<file path="config.mk">
export PLATFORM = ihp-sg13g2
export DESIGN_NAME = ram_arbiter
export DESIGN_NICKNAME = d
export VERILOG_FILES = /design/src/rtl/ram_arbiter_pkg.sv /design/src/rtl/ram_arbiter_pick.sv /design/src/rtl/ram_arbiter.sv
export SDC_FILE = /design/constraint.sdc
export NUM_CORES = 1
export LEC_CHECK = 0
export BUFFER_PORTS_ARGS = -buffer_cell sg13g2_buf_2
export CAP_MARGIN = 15
export CORE_MARGIN = 24
export CORE_UTILIZATION = 37
export DETAILED_ROUTE_END_ITERATION = 8
export GPL_ROUTABILITY_DRIVEN = 0
export PLACE_DENSITY_LB_ADDON = 0.1
export SETUP_SLACK_MARGIN = 0.5
export SLEW_MARGIN = 10
export SYNTH_ARGS = -nofsm -noshare
export SYNTH_HDL_FRONTEND = slang
export SYNTH_HIERARCHICAL = 1
export SYNTH_SLANG_ARGS = --single-unit
</file>
<file path="constraint.sdc">
create_clock -name clk -period 1.75 [get_ports clk]
set_input_delay 0.35 -clock clk [delete_from_list [all_inputs] [get_ports clk]]
set_output_delay 0.35 -clock clk [all_outputs]
set_load 0.05 [all_outputs]
</file>
<file path="src/rtl/ram_arbiter_pkg.sv">
// Shared types and constants for the two-master single-port RAM sequencer.
// Included by ram_arbiter and ram_arbiter_pick.
package ram_arbiter_pkg;

   // IDLE -> ADDR -> ACCESS -> RESP -> IDLE, one cycle each except IDLE
   typedef enum logic [1:0] {
      IDLE   = 2'd0,
      ADDR   = 2'd1,
      ACCESS = 2'd2,
      RESP   = 2'd3
   } state_t;

   localparam logic GNT_M0 = 1'b0;
   localparam logic GNT_M1 = 1'b1;

endpackage

</file>
<file path="src/rtl/ram_arbiter_pick.sv">
// Combinational winner select between m0 and m1.
// Fixed priority (m0 first) unless RAM_ARBITER_ROUND_ROBIN_EN is defined.
module ram_arbiter_pick
   import ram_arbiter_pkg::*;
(
   input  logic m0_req,
   input  logic m1_req,
`ifdef RAM_ARBITER_ROUND_ROBIN_EN
   input  logic rr_ptr,
`endif
   output logic winner
);

`ifdef RAM_ARBITER_ROUND_ROBIN_EN
   // Pointer only decides collisions; a lone requester always wins
   always_comb begin
      winner = GNT_M0;
      if (m0_req && m1_req) winner = rr_ptr;
      else if (m1_req)      winner = GNT_M1;
   end
`else
   always_comb begin
      winner = GNT_M0;
      if (!m0_req && m1_req) winner = GNT_M1;
   end
`endif

endmodule

</file>
<file path="src/rtl/ram_arbiter.sv">
// Sequences a shared single-port RAM (address latch, then read/write) for two
// requesters. Define RAM_ARBITER_ROUND_ROBIN_EN for round-robin collision handling.
module ram_arbiter
   import ram_arbiter_pkg::*;
#(
   parameter int WIDTH         = 8,
   parameter int ADDRESS_WIDTH = 4
) (
   input  logic                     clk,
   input  logic                     rst,
   input  logic                     m0_req,
   input  logic                     m0_we,
   input  logic [ADDRESS_WIDTH-1:0] m0_addr,
   input  logic [WIDTH-1:0]         m0_wdata,
   output logic                     m0_ack,
   output logic [WIDTH-1:0]         m0_rdata,
   input  logic                     m1_req,
   input  logic                     m1_we,
   input  logic [ADDRESS_WIDTH-1:0] m1_addr,
   input  logic [WIDTH-1:0]         m1_wdata,
   output logic                     m1_ack,
   output logic [WIDTH-1:0]         m1_rdata,
   output logic                     ram_enable,
   output logic                     ram_addr_enable,
   output logic                     ram_write_enable,
   output logic [WIDTH-1:0]         ram_bus_in,
   input  logic [WIDTH-1:0]         ram_bus_out,
   output logic                     busy,
   output state_t                   dbg_state
);

   state_t                   state, state_nx;
   logic                     any_req, winner, grant, we_q;
   logic [WIDTH-1:0]         wdata_q;
   logic                     sel_we;
   logic [ADDRESS_WIDTH-1:0] sel_addr;
   logic [WIDTH-1:0]         sel_wdata;
   logic                     addr_en_d, wr_en_d, rd_en_d, ack0_d, ack1_d;
   logic [WIDTH-1:0]         bus_d;

   assign any_req = m0_req | m1_req;

`ifdef RAM_ARBITER_ROUND_ROBIN_EN
   logic rr_ptr;

   ram_arbiter_pick u_pick (
      .m0_req (m0_req),
      .m1_req (m1_req),
      .rr_ptr (rr_ptr),
      .winner (winner)
   );

   always_ff @(posedge clk or negedge rst) begin
      if (!rst)                        rr_ptr <= GNT_M0;
      else if (state == IDLE && any_req) rr_ptr <= ~winner;
   end
`else
   ram_arbiter_pick u_pick (
      .m0_req (m0_req),
      .m1_req (m1_req),
      .winner (winner)
   );
`endif

   assign sel_we    = (winner == GNT_M1) ? m1_we    : m0_we;
   assign sel_addr  = (winner == GNT_M1) ? m1_addr  : m0_addr;
   assign sel_wdata = (winner == GNT_M1) ? m1_wdata : m0_wdata;

   always_ff @(posedge clk or negedge rst) begin
      if (!rst) state <= IDLE;
      else      state <= state_nx;
   end

   always_comb begin
      state_nx = state;
      case (state)
         IDLE:    if (any_req) state_nx = ADDR;
         ADDR:    state_nx = ACCESS;
         ACCESS:  state_nx = RESP;
         RESP:    state_nx = IDLE;
         default: state_nx = IDLE;
      endcase
   end

   // Output values are decoded from the next state and registered below,
   // so strobes and the bus line up exactly with the state they belong to.
   always_comb begin
      addr_en_d = 1'b0;
      wr_en_d   = 1'b0;
      rd_en_d   = 1'b0;
      ack0_d    = 1'b0;
      ack1_d    = 1'b0;
      bus_d     = '0;
      case (state_nx)
         ADDR: begin
            addr_en_d = 1'b1;
            bus_d     = WIDTH'(sel_addr);
         end
         ACCESS: begin
            if (we_q) begin
               wr_en_d = 1'b1;
               bus_d   = wdata_q;
            end else begin
               rd_en_d = 1'b1;
            end
         end
         RESP: begin
            ack0_d = (grant == GNT_M0);
            ack1_d = (grant == GNT_M1);
         end
         default: ;
      endcase
   end

   always_ff @(posedge clk or negedge rst) begin
      if (!rst) begin
         grant   <= GNT_M0;
         we_q    <= 1'b0;
         wdata_q <= '0;
      end else if (state == IDLE && any_req) begin
         grant   <= winner;
         we_q    <= sel_we;
         wdata_q <= sel_wdata;
      end
   end

   always_ff @(posedge clk or negedge rst) begin
      if (!rst) begin
         ram_addr_enable  <= 1'b0;
         ram_write_enable <= 1'b0;
         ram_enable       <= 1'b0;
         ram_bus_in       <= '0;
         m0_ack           <= 1'b0;
         m1_ack           <= 1'b0;
      end else begin
         ram_addr_enable  <= addr_en_d;
         ram_write_enable <= wr_en_d;
         ram_enable       <= rd_en_d;
         ram_bus_in       <= bus_d;
         m0_ack           <= ack0_d;
         m1_ack           <= ack1_d;
      end
   end

   // Read data is sampled at the edge that ends ACCESS; writes leave it alone
   always_ff @(posedge clk or negedge rst) begin
      if (!rst) begin
         m0_rdata <= '0;
         m1_rdata <= '0;
      end else if (state == ACCESS && !we_q) begin
         if (grant == GNT_M1) m1_rdata <= ram_bus_out;
         else                 m0_rdata <= ram_bus_out;
      end
   end

   assign busy      = (state != IDLE);
   assign dbg_state = state;

endmodule

</file>
After elaboration in Yosys (flattened, before gate mapping)
Cells that the tools add are included.
W data, S select, Z words.
Cells by class
  eq/ne operators: 6
  multiplexer cells: 15
  bitwise logic cells: 2
  reductions and logical operators: 9
Operators with widths (number)
  $mux W8: 2
  $pmux W8 S2: 1
  $mux W1: 9
  $eq A2 B2 Y1 const B: 4
  $pmux W2 S4: 1
  $eq A2 B1 Y1 const B: 2
  $mux W4: 1
  $reduce_and A2 Y1: 2
  $logic_and A1 B1 Y1: 3
  $logic_not A1 Y1: 2
  $logic_not A2 Y1: 1
  $mux W2: 1
  $reduce_bool A2 Y1: 1
  $not A1 Y1: 1
  $or A1 B1 Y1: 1
Storage, ports and cells
  register bits: 41
  input bits: 38
  output and inout bits: 32
  word-level logic and storage cells: 44

Longest topological paths before layout
Gate-level depths: netlist of run 1.
  depth in word-level cells: 5
  gate-level depth with buffers: 6
  mapped depth without buffers: 4

Cells and area by module
The synthesis of run 1 kept the hierarchy.
Modules (own cells, without submodules)
  ram_arbiter: times used 1, cells each 122, area an instance 3073.6 µm², sequential area each 2008.5 µm²
  ram_arbiter_pick: times used 1, cells each 1, area an instance 12.7 µm², sequential area each 0.0 µm²

Worst setup path after synthesis of run 1
Ideal clock, no wire load.
  path type: register to register
  from: register state[0], in the netlist dbg_state[0]
  to: register wdata_q[0]
  setup time: 0.118 ns
  data arrival time: 1.028 ns
  data required time: 1.632 ns
  setup slack: 0.604 ns
  cell stages (with the launch flop): 6
  buffers on the path: 1
  clock period less this slack: 1.146 ns
  cell sequence: dfrbpq_1 or2_1 or2_1 buf_4 inv_8 mux2_1
On the way
  cells in the longest elaborated chain, start to end: 2
RTL lines
  start: declaration: RTL line ram_arbiter.sv:32  | state_t state, state_nx;
  start signal: assignment: RTL line ram_arbiter.sv:71  | else state <= state_nx;
  $logic_not A2 Y1: RTL line ram_arbiter.sv:120  | end else if (state == IDLE && any_req) begin
  $logic_and A1 B1 Y1: RTL line ram_arbiter.sv:120
  end signal: assignment: RTL line ram_arbiter.sv:123  | wdata_q <= sel_wdata;
  end: declaration: RTL line ram_arbiter.sv:34  | logic [WIDTH-1:0] wdata_q;
Every way passes these cells.
A chain may end at the register's enable or synchronous reset.

Final worst setup path of run 1
  from: register state[1], in the netlist dbg_state[1]
  to: register wdata_q[3]
Same word-level chain as after synthesis.

==> results.toml, run 1 <==
[die]
fp.dieArea_sq_mm = 0.0194
nWellTaps = 0
core_sq_mm = 0.00793
start_util_pct = 38.9
die_height_um = 139
rows = 23
io_pins = 70
die_x_um = 139

[cts]
cts_setup_buffers = 0
numCtsBuffers = 9
clk_pin_slew_ps = 50
cts-root-buf = "buf_4"
cts_max_level = 3
clkLatencyLatePin_ps = 220
clock_path_buffers = 2
tritoncts = "built"
clock-sinks = 41

[sta]
tightest_slew_ps = 248
setup_slack_ps = 666
grt_setup_unrepaired = "false"
slew_headroom_pct = 90.1
setup_tns_ps = 0
fin_crit_sh_pct = 61.9
whs_ps = 274
setup-violations-final = 0
period_needed_ps = 1080
max_freq_ghz = 0.922
finalHoldViolations = 0
drv_fanout = 0
fin_skew_ps = 4.00
slew_viol_final = 0

[worst_setup_path]
critical_path_class = "reg2reg"
reg2regPathDepth = 5
crit_path_frequent_cell = "or2_1"
critPathLaunchType = "flop"
cp_data_arrival_time_ps = 1190
critPathMaxFanout = 8
crit_path_top_delay_cell = "or2_1"
regToRegSetupSlack_ps = 670
rr_endpoint = "wdata_q[3]"
end_kind = "flop"
worstPathCellList = "or2_1 -> or2_1 -> inv_8 -> buf_2 -> mux2_1"
r2r_start = "dbg_state[1]"
slowest_delay_ps = 240
cp_data_required_time_ps = 1860

[route]
viasPerCell = 5.37
first_iter_violations = 45
first_pass_iters = 4
post-route-drc-count = 0
drtAntennaViolNets = 0
wire_per_inst_um = 29.2
vias = 1143
drt_wl_total_um = 6220

[min_path]
hold_path_depth = 1
hold_start = "wdata_q[6]"
min_path_type = "reg2reg"
hold_end = "ram_bus_in[6]"

[job]
max_cap_violations = 0

[global_routing]
antenna_found_initial = 0
grt_max_degree = 9
grt_pass1_wl_um = 9310
overflow = 0
grt_usage_pct = 4.55
grt_pass1_vias = 1378

[logic_synthesis]
synthTopCellsByCount = "dfrbpq_1 (41), mux2_1 (35), inv_1 (6), or2_1 (6)"
syn-num-nets = 161
synth_area_sq_mm = 0.00309
synth-xor-area-share_pct = 0
synth.most_common_cell = "dfrbpq_1"
synth_comb_area_leader = "multiplexers"
synth_top_area_cell = "dfrbpq_1"
yosys.cell_types.count = 19
syn_area_per_cell_sq_um = 25.1
synth_cells = 123
yosys-mux-area-fraction_pct = 20.6
ys_warn_count = 4
yosys.area_share.simple_pct = 8.17
synth_top_area_share_pct = 65.1
yosys-top-cells-area = "dfrbpq_1 (65%), mux2_1 (21%), buf_4 (1.9%), or2_1 (1.8%), and2_1 (1.5%)"
ys.flop_type = "dfrbpq_1"
yosys_register_bits = 41
ys_seq_area_share_pct = 65.1
synth-compound-area-share_pct = 2.35

[final_layout]
nNetsFinal = 246
fin_area_sq_mm = 0.00389
fin_cells = 213
drive_gt1_share_pct = 39.4
area_delta_synth_final_pct = 26.1
antenna_cells = 0

[place]
dp_cells = 197
post_dp_cell_area_sq_mm = 0.00372
dp_hpwl_um = 5070
port_buffers = 69
place_ws_ps = 447

[power]
power.density_mw_per_mm2 = 951
vdd.ir_drop.worst_v = 0.00687
p_leak_nw = 276

[run_status]
status = "finished, final reports clean"
## power breakdown
group	total, mW	switching (mW)	internal [mW]
logic	1.30	0.806	0.492
registers	1.99	0.137	1.85
clock network	0.412	0.211	0.201
total	3.70	1.15	2.55
## cells by family (layout without fill, tap and decap cells)
logic type	count (synthesis)	in the layout
compound gates	8	8
buf+inv	12	102
flops	41	41
mux	35	35
simple gates	27	27
## sequential cells by signal, indices dropped and copies added (netlist names), 2 cells and up
signal	flops
dbg_state	2
m0_rdata	8
m1_rdata	8
wdata_q	8
ram_bus_in	8
## cell usage in the layout (no fill, tap or decap), drive strengths merged
master  instances
or2             6
nor2b           6
o21ai           4
inv            14
nor2            3
nand2b          2
nand2           2
nand3b          1
nand3           1
and2            5
dfrbpq         41
buf            88
or3             1
a21oi           4
mux2           35
## what timing repair did
action / CTS / global route
hold buffers: 0 / 0
endpoints found under the setup margin: 0 / 7
gates resized for setup: 0 / 1
## worst max-delay path by stage
stage	from	slack, ps	to	cells after the start
finish	dbg_state[1]	670	wdata_q[3]	5
global route	dbg_state[0]	580	wdata_q[3]	5
CTS	dbg_state[1]	570	wdata_q[3]	5
detailed placement	m1_req	450	ram_bus_in[3]	7
global placement	m0_req	480	wdata_q[5]	6
floorplan	dbg_state[0]	600	wdata_q[0]	5
## through the flow
stage          util [%]  total power [mW]
2_1_floorplan         -              2.93
3_3_place_gp       46.9              3.32
3_5_place_dp       46.9              3.33
4_1_cts            49.1              3.75
5_1_grt            49.1              3.87
6_report           49.1              3.70
## per-layer routing
metal / GRT usage [%] / up-vias / wire (um)
Metal5: 0 / - / 0
Metal4: 0 / 0 / 19
Metal3: 8.16 / 8 / 3140
Metal2: 10.3 / 512 / 3070
Metal1: - / 623 / -
## critical path: cells and delay by family, from the launching register on
| family | cells | cell delay (ps) |
|---|---|---|
| buf+inv | 2 | 190 |
| flops | 1 | 230 |
| mux | 1 | 180 |
| simple gates | 2 | 370 |
## area by class of cell
type,count,area [sq um]
Sequential cell,41,2010
Fill cell,457,4040
Inverter,7,50.8
Multi-Input combinational cell,70,960
Timing Repair Buffer,79,704
Clock inverter,7,38.1
Clock buffer,9,131
Power figures use the tool's default switching activity.
==> run 2: changes to the inputs <==
- clock period: 1.75 -> 1 ns (I/O delays scaled with it)
==> run 2 against run 1 <==
  * Maximum frequency rose by 21%
  * Count of clock-buffer cells in the layout stayed put
  * Via count rose by 7.0%
  * Combinational power rose to 2.7 times the previous value
  * Total power is 110% higher
  * Register-to-register slack got worse by 560 ps
  * Design area up 21%
==> results.toml, run 2 (synthesis results as in run 1) <==
[run_status]
status = "finished, final reports clean"

[die]
core_sq_mm = 0.00793
fp.dieArea_sq_mm = 0.0194
start_util_pct = 38.9
die_height_um = 139
nWellTaps = 0
rows = 23
io_pins = 70
die_x_um = 139

[sta]
grt_setup_unrepaired = "true"
max_freq_ghz = 1.12
setup_slack_ps = 105
fin_crit_sh_pct = 89.5
drv_fanout = 0
slew_headroom_pct = 92.2
fin_skew_ps = 6.53
slew_viol_final = 0
tightest_slew_ps = 197
finalHoldViolations = 0
setup_tns_ps = 0
setup-violations-final = 0
period_needed_ps = 895

[final_layout]
fin_cells = 237
fillers = 400
drive_gt1_share_pct = 53.6
final_common_cell = "buf_2"
area_delta_synth_final_pct = 53.1
antenna_cells = 0
nNetsFinal = 270
fin_area_sq_mm = 0.00472
final_cell_mix = "buf_2 (44), mux2_1 (35), buf_8 (33)"

[global_routing]
grt_pass1_wl_um = 9920
overflow = 0
antenna_found_initial = 0
grt_pass1_vias = 1354
grt_usage_pct = 4.86
grt_max_degree = 9

[cts]
cts-root-buf = "buf_4"
clk_pin_slew_ps = 50
cts_hold_buf = 0
cts_max_level = 3
numCtsBuffers = 9
tritoncts = "built"
clkLatencyLatePin_ps = 230
clock-sinks = 41
clock_path_buffers = 2

[worst_setup_path]
slowest_delay_ps = 210
reg2regPathDepth = 5
regToRegSetupSlack_ps = 110
worstPathCellList = "or2_2 -> or2_2 -> inv_8 -> buf_16 -> mux2_1"
critPathTopFamily = "simple AND/OR/NAND/NOR gates"
critPathLaunchType = "flop"
crit_path_frequent_cell = "or2_2"
rr_endpoint = "wdata_q[5]"
end_kind = "flop"
cp_num_cells = 5
cp_data_required_time_ps = 1110
critPathBufInv = 2
critPathMaxFanout = 8
r2r_start = "dbg_state[1]"
crit_path_top_delay_cell = "dfrbpq_2"
critical_path_class = "reg2reg"
cp_data_arrival_time_ps = 1000

[job]
max_cap_violations = 0

[route]
first_pass_iters = 4
wl_metal2_um = 3520
drtAntennaViolNets = 0
drt_wl_total_um = 6680
viasPerCell = 5.16
post-route-drc-count = 0
wl_metal4_um = 27
wire_per_inst_um = 28.2
wl_metal3_um = 3140
first_iter_violations = 54
vias = 1223

[power]
vdd.ir_drop.worst_v = 0.00953
power.density_mw_per_mm2 = 1670
finalPower_mw = 7.90
p_leak_nw = 249

[place]
post_dp_cell_area_sq_mm = 0.00376
port_buffers = 69
place_ws_ps = 70.2
dp_hpwl_um = 5020
dp_cells = 199

[min_path]
hold_end = "m1_rdata[5]"
hold_start = "ram_bus_out[5]"
min_path_type = "in2reg"
hold_path_depth = 2
-- run 2: changes by cell type in the layout (fill, tap and decap cells not counted), moves of 2 or more --
cell	delta
or2_2	+2
buf_4	+3
dfrbpq_2	+25
buf_8	+33
dfrbpq_1	-25
buf_1	+14
buf_16	+2
buf_2	-28
nor2_1	-2
or2_1	-2
nor2_2	+2
-- run 2: worst reg2reg max path: stages (launching register included) --
cell and delay (ps):
dfrbpq_2 210, or2_2 140, or2_2 170, inv_8 40, buf_16 70, mux2_1 150
-- run 2: area by class of cell --
cell class              count  area (sq um)  share of cell area, %
flip-flops and latches     41          2050                   43.5
inverters                   7          56.2                   1.19
repair buffers            103          1460                   31.0
multi-input cells          70           982                   20.8
clock inverters             7          38.1                  0.806
clock buffers               9           131                   2.76
-- run 2: how the worst max path moves through the flow --
stage | startpoint | endpoint
6_report | dbg_state[1] | wdata_q[5]
5_1_grt | dbg_state[1] | busy
4_1_cts | dbg_state[0] | wdata_q[5]
3_5_place_dp | dbg_state[0] | m0_rdata[7]
3_3_place_gp | m1_req | wdata_q[4]
2_1_floorplan | dbg_state[1] | we_q
-- run 2: stage by stage --
step | util [%] | hold WS (ps)
after floorplan | - | 259
after global placement | 47.4 | 275
after detailed placement | 47.4 | 275
after CTS | 58.5 | 164
after global routing | 59.6 | 153
final | 59.6 | 172
-- run 2: metal layers --
| layer | vias up | share of wire (%) | global-route usage [%] |
|---|---|---|---|
| Metal5 | - | 0 | 0 |
| Metal4 | 0 | 0.40 | 0 |
| Metal3 | 6 | 47 | 7.87 |
| Metal2 | 546 | 53 | 12.0 |
| Metal1 | 671 | - | - |
-- run 2: report_power, final --
group | switching [mW] | internal, mW | total (mW)
combinational | 1.56 | 1.94 | 3.50
clock | 0.375 | 0.351 | 0.726
sequential | 0.334 | 3.33 | 3.67
total | 2.27 | 5.62 | 7.90
-- run 2: repair_timing --
action	in CTS	in global routing
endpoints found under the setup margin	87	73
pin swaps	4	5
gates resized for setup	96	12
setup buffers	19	3
==> run 3: changes to the inputs <==
- ABC_AREA: default -> 1
==> run 3 against run 2 <==
  * Count of clock-buffer cells in the layout is the same
  * Sequential power shrank 2%
  * Global-route usage grew 0.52 points
  * Design area grew 12%
  * Setup slack gained 41 ps
  * Synthesized cell count grew 66%
  * Total power grew 3.4%
  * Sequential share of layout area shrank 4.8 points
  * Final cell count grew 41%
==> results.toml, run 3 <==
[logic_synthesis]
yosys-mux-area-fraction_pct = 0
synth_top_area_share_pct = 59.5
syn_area_per_cell_sq_um = 16.5
yosys.cell_types.count = 17
synth_top_area_cell = "dfrbpq_1"
synth-compound-area-share_pct = 3.76
synth_comb_area_leader = "simple AND/OR/NAND/NOR gates"
synth-xor-area-share_pct = 0
synth_area_sq_mm = 0.00337
yosys-top-cells-area = "dfrbpq_1 (60%), nand2_1 (16%), nand2_2 (4.8%), o21ai_1 (3.8%), nand3_1 (2.7%)"
ys_seq_area_share_pct = 59.5
syn-num-nets = 242
synthTopCellsByCount = "nand2_1 (73), dfrbpq_1 (41), inv_1 (16)"
yosys_register_bits = 41
yosys.area_share.simple_pct = 29.6
synth.most_common_cell = "nand2_1"
ys.flop_type = "dfrbpq_1"
synth_cells = 204
ys_warn_count = 4

[global_routing]
grt_pass1_vias = 1815
overflow = 0
grt_usage_pct = 5.38
antenna_found_initial = 0
grt_pass1_wl_um = 11700
grt_max_degree = 9

[route]
first_iter_violations = 112
drtAntennaViolNets = 0
vias = 1684
wire_per_inst_um = 23.1
viasPerCell = 5.03
drt_wl_total_um = 7740
post-route-drc-count = 0
first_pass_iters = 4

[worst_setup_path]
rr_endpoint = "m1_ack"
end_kind = "output port"
critical_path_class = "reg2out"
cp_data_arrival_time_ps = 650
critPathMaxFanout = 3
r2r_start = "dbg_state[0]"
cp_data_required_time_ps = 800
regToRegSetupSlack_ps = 160
critPathLaunchType = "flop"
reg2regPathDepth = 7

[min_path]
hold_start = "ram_bus_out[7]"
min_path_type = "in2reg"
hold_end = "m0_rdata[7]"
hold_path_depth = 3

[final_layout]
drive_gt1_share_pct = 53.1
nNetsFinal = 368
area_delta_synth_final_pct = 56.9
antenna_cells = 0
final_common_cell = "nand2_1"
fin_area_sq_mm = 0.00530
final_cell_mix = "nand2_1 (45), buf_2 (44), nand2_2 (43)"

[sta]
drv_fanout = 0
setup-violations-final = 0
setup_tns_ps = 0
finalHoldViolations = 0
max_freq_ghz = 1.17
grt_setup_unrepaired = "true"
fin_crit_sh_pct = 85.4
tightest_slew_ps = 185
fin_skew_ps = 4.49
slew_viol_final = 0
period_needed_ps = 854
slew_headroom_pct = 92.6

[place]
port_buffers = 69
dp_hpwl_um = 5800
post_dp_cell_area_sq_mm = 0.00408

[die]
fp.dieArea_sq_mm = 0.0206
io_pins = 70
core_sq_mm = 0.00862
die_x_um = 144
start_util_pct = 39.1
rows = 24
nWellTaps = 0
die_height_um = 144

[power]
power.density_mw_per_mm2 = 1540
vdd.ir_drop.worst_v = 0.0139
p_leak_nw = 259

[job]
max_cap_violations = 0

[cts]
cts_max_level = 3
cts-root-buf = "buf_4"
tritoncts = "built"
numCtsBuffers = 9
clk_pin_slew_ps = 50
clock_path_buffers = 2
cts_hold_buf = 0
clock-sinks = 41
clkLatencyLatePin_ps = 230

[run_status]
status = "finished, final reports clean"
==> run 3: cell type report <==
type	instances	area, sq um
Multi-Input combinational cell	133	1240
Fill cell	444	3330
Clock buffer	9	131
Clock inverter	7	38.1
Inverter	21	149
Timing Repair Buffer	124	1690
Sequential cell	41	2050
==> run 3: kinds of logic (layout without fill, tap and decap cells) <==
| group | after synthesis | after routing |
|---|---|---|
| buffers and inverters | 30 | 161 |
| AOI/OAI and AO/OA | 14 | 14 |
| and+or+nand+nor | 119 | 119 |
| DFF | 41 | 41 |
==> run 3: timing repair <==
action                                  4_1_cts  5_1_grt
endpoints found under the setup margin       73       73
setup buffers                                26        8
endpoints found under the hold margin         0        0
gates resized for setup                     121       19
pin swaps                                     9        6
==> run 3: metrics by stage <==
step	hold WS (ps)	std cells	setup WS, ps	utilization (%)	total power [mW]
6_report	150	335	146	61.4	8.16
5_1_grt	136	335	81.3	61.4	8.55
4_1_cts	141	327	147	59.7	8.00
3_5_place_dp	263	285	122	47.3	5.83
3_3_place_gp	263	285	127	47.3	5.82
2_1_floorplan	257	204	79.9	-	5.16
==> run 3: worst max-delay path, cell delays in order, from the launching register on <==
cell and delay, ps:
dfrbpq_2 210, nor2_2 80, inv_4 40, buf_8 90
==> run 3: how the worst max path moves through the flow <==
| stage | from | to | slack (ps) | depth (start not counted) |
|---|---|---|---|---|
| global route | dbg_state[0] | m1_ack | 80 | 7 |
| detailed placement | m1_req | wdata_q[5] | 120 | 8 |
| floorplan | dbg_state[0] | grant | 80 | 6 |
| finish | dbg_state[1] | busy | 150 | 3 |
| global placement | grant | m1_rdata[2] | 130 | 5 |
| CTS | dbg_state[0] | busy | 150 | 3 |
==> run 3: layer usage <==
| metal | global-route usage (%) | wire length [um] | share of wire (%) | vias up |
|---|---|---|---|---|
| Metal3 | 9.05 | 3680 | 48 | 17 |
| Metal1 | - | - | - | 931 |
| Metal4 | 0 | 108 | 1.4 | 0 |
| Metal5 | 0 | 0 | 0 | - |
| Metal2 | 12.9 | 3950 | 51 | 736 |
==> run 3: report_power, final <==
group,total (mW),internal (mW),switching (mW)
registers,3.58,3.26,0.318
clock network,0.726,0.351,0.374
logic,3.86,1.94,1.91
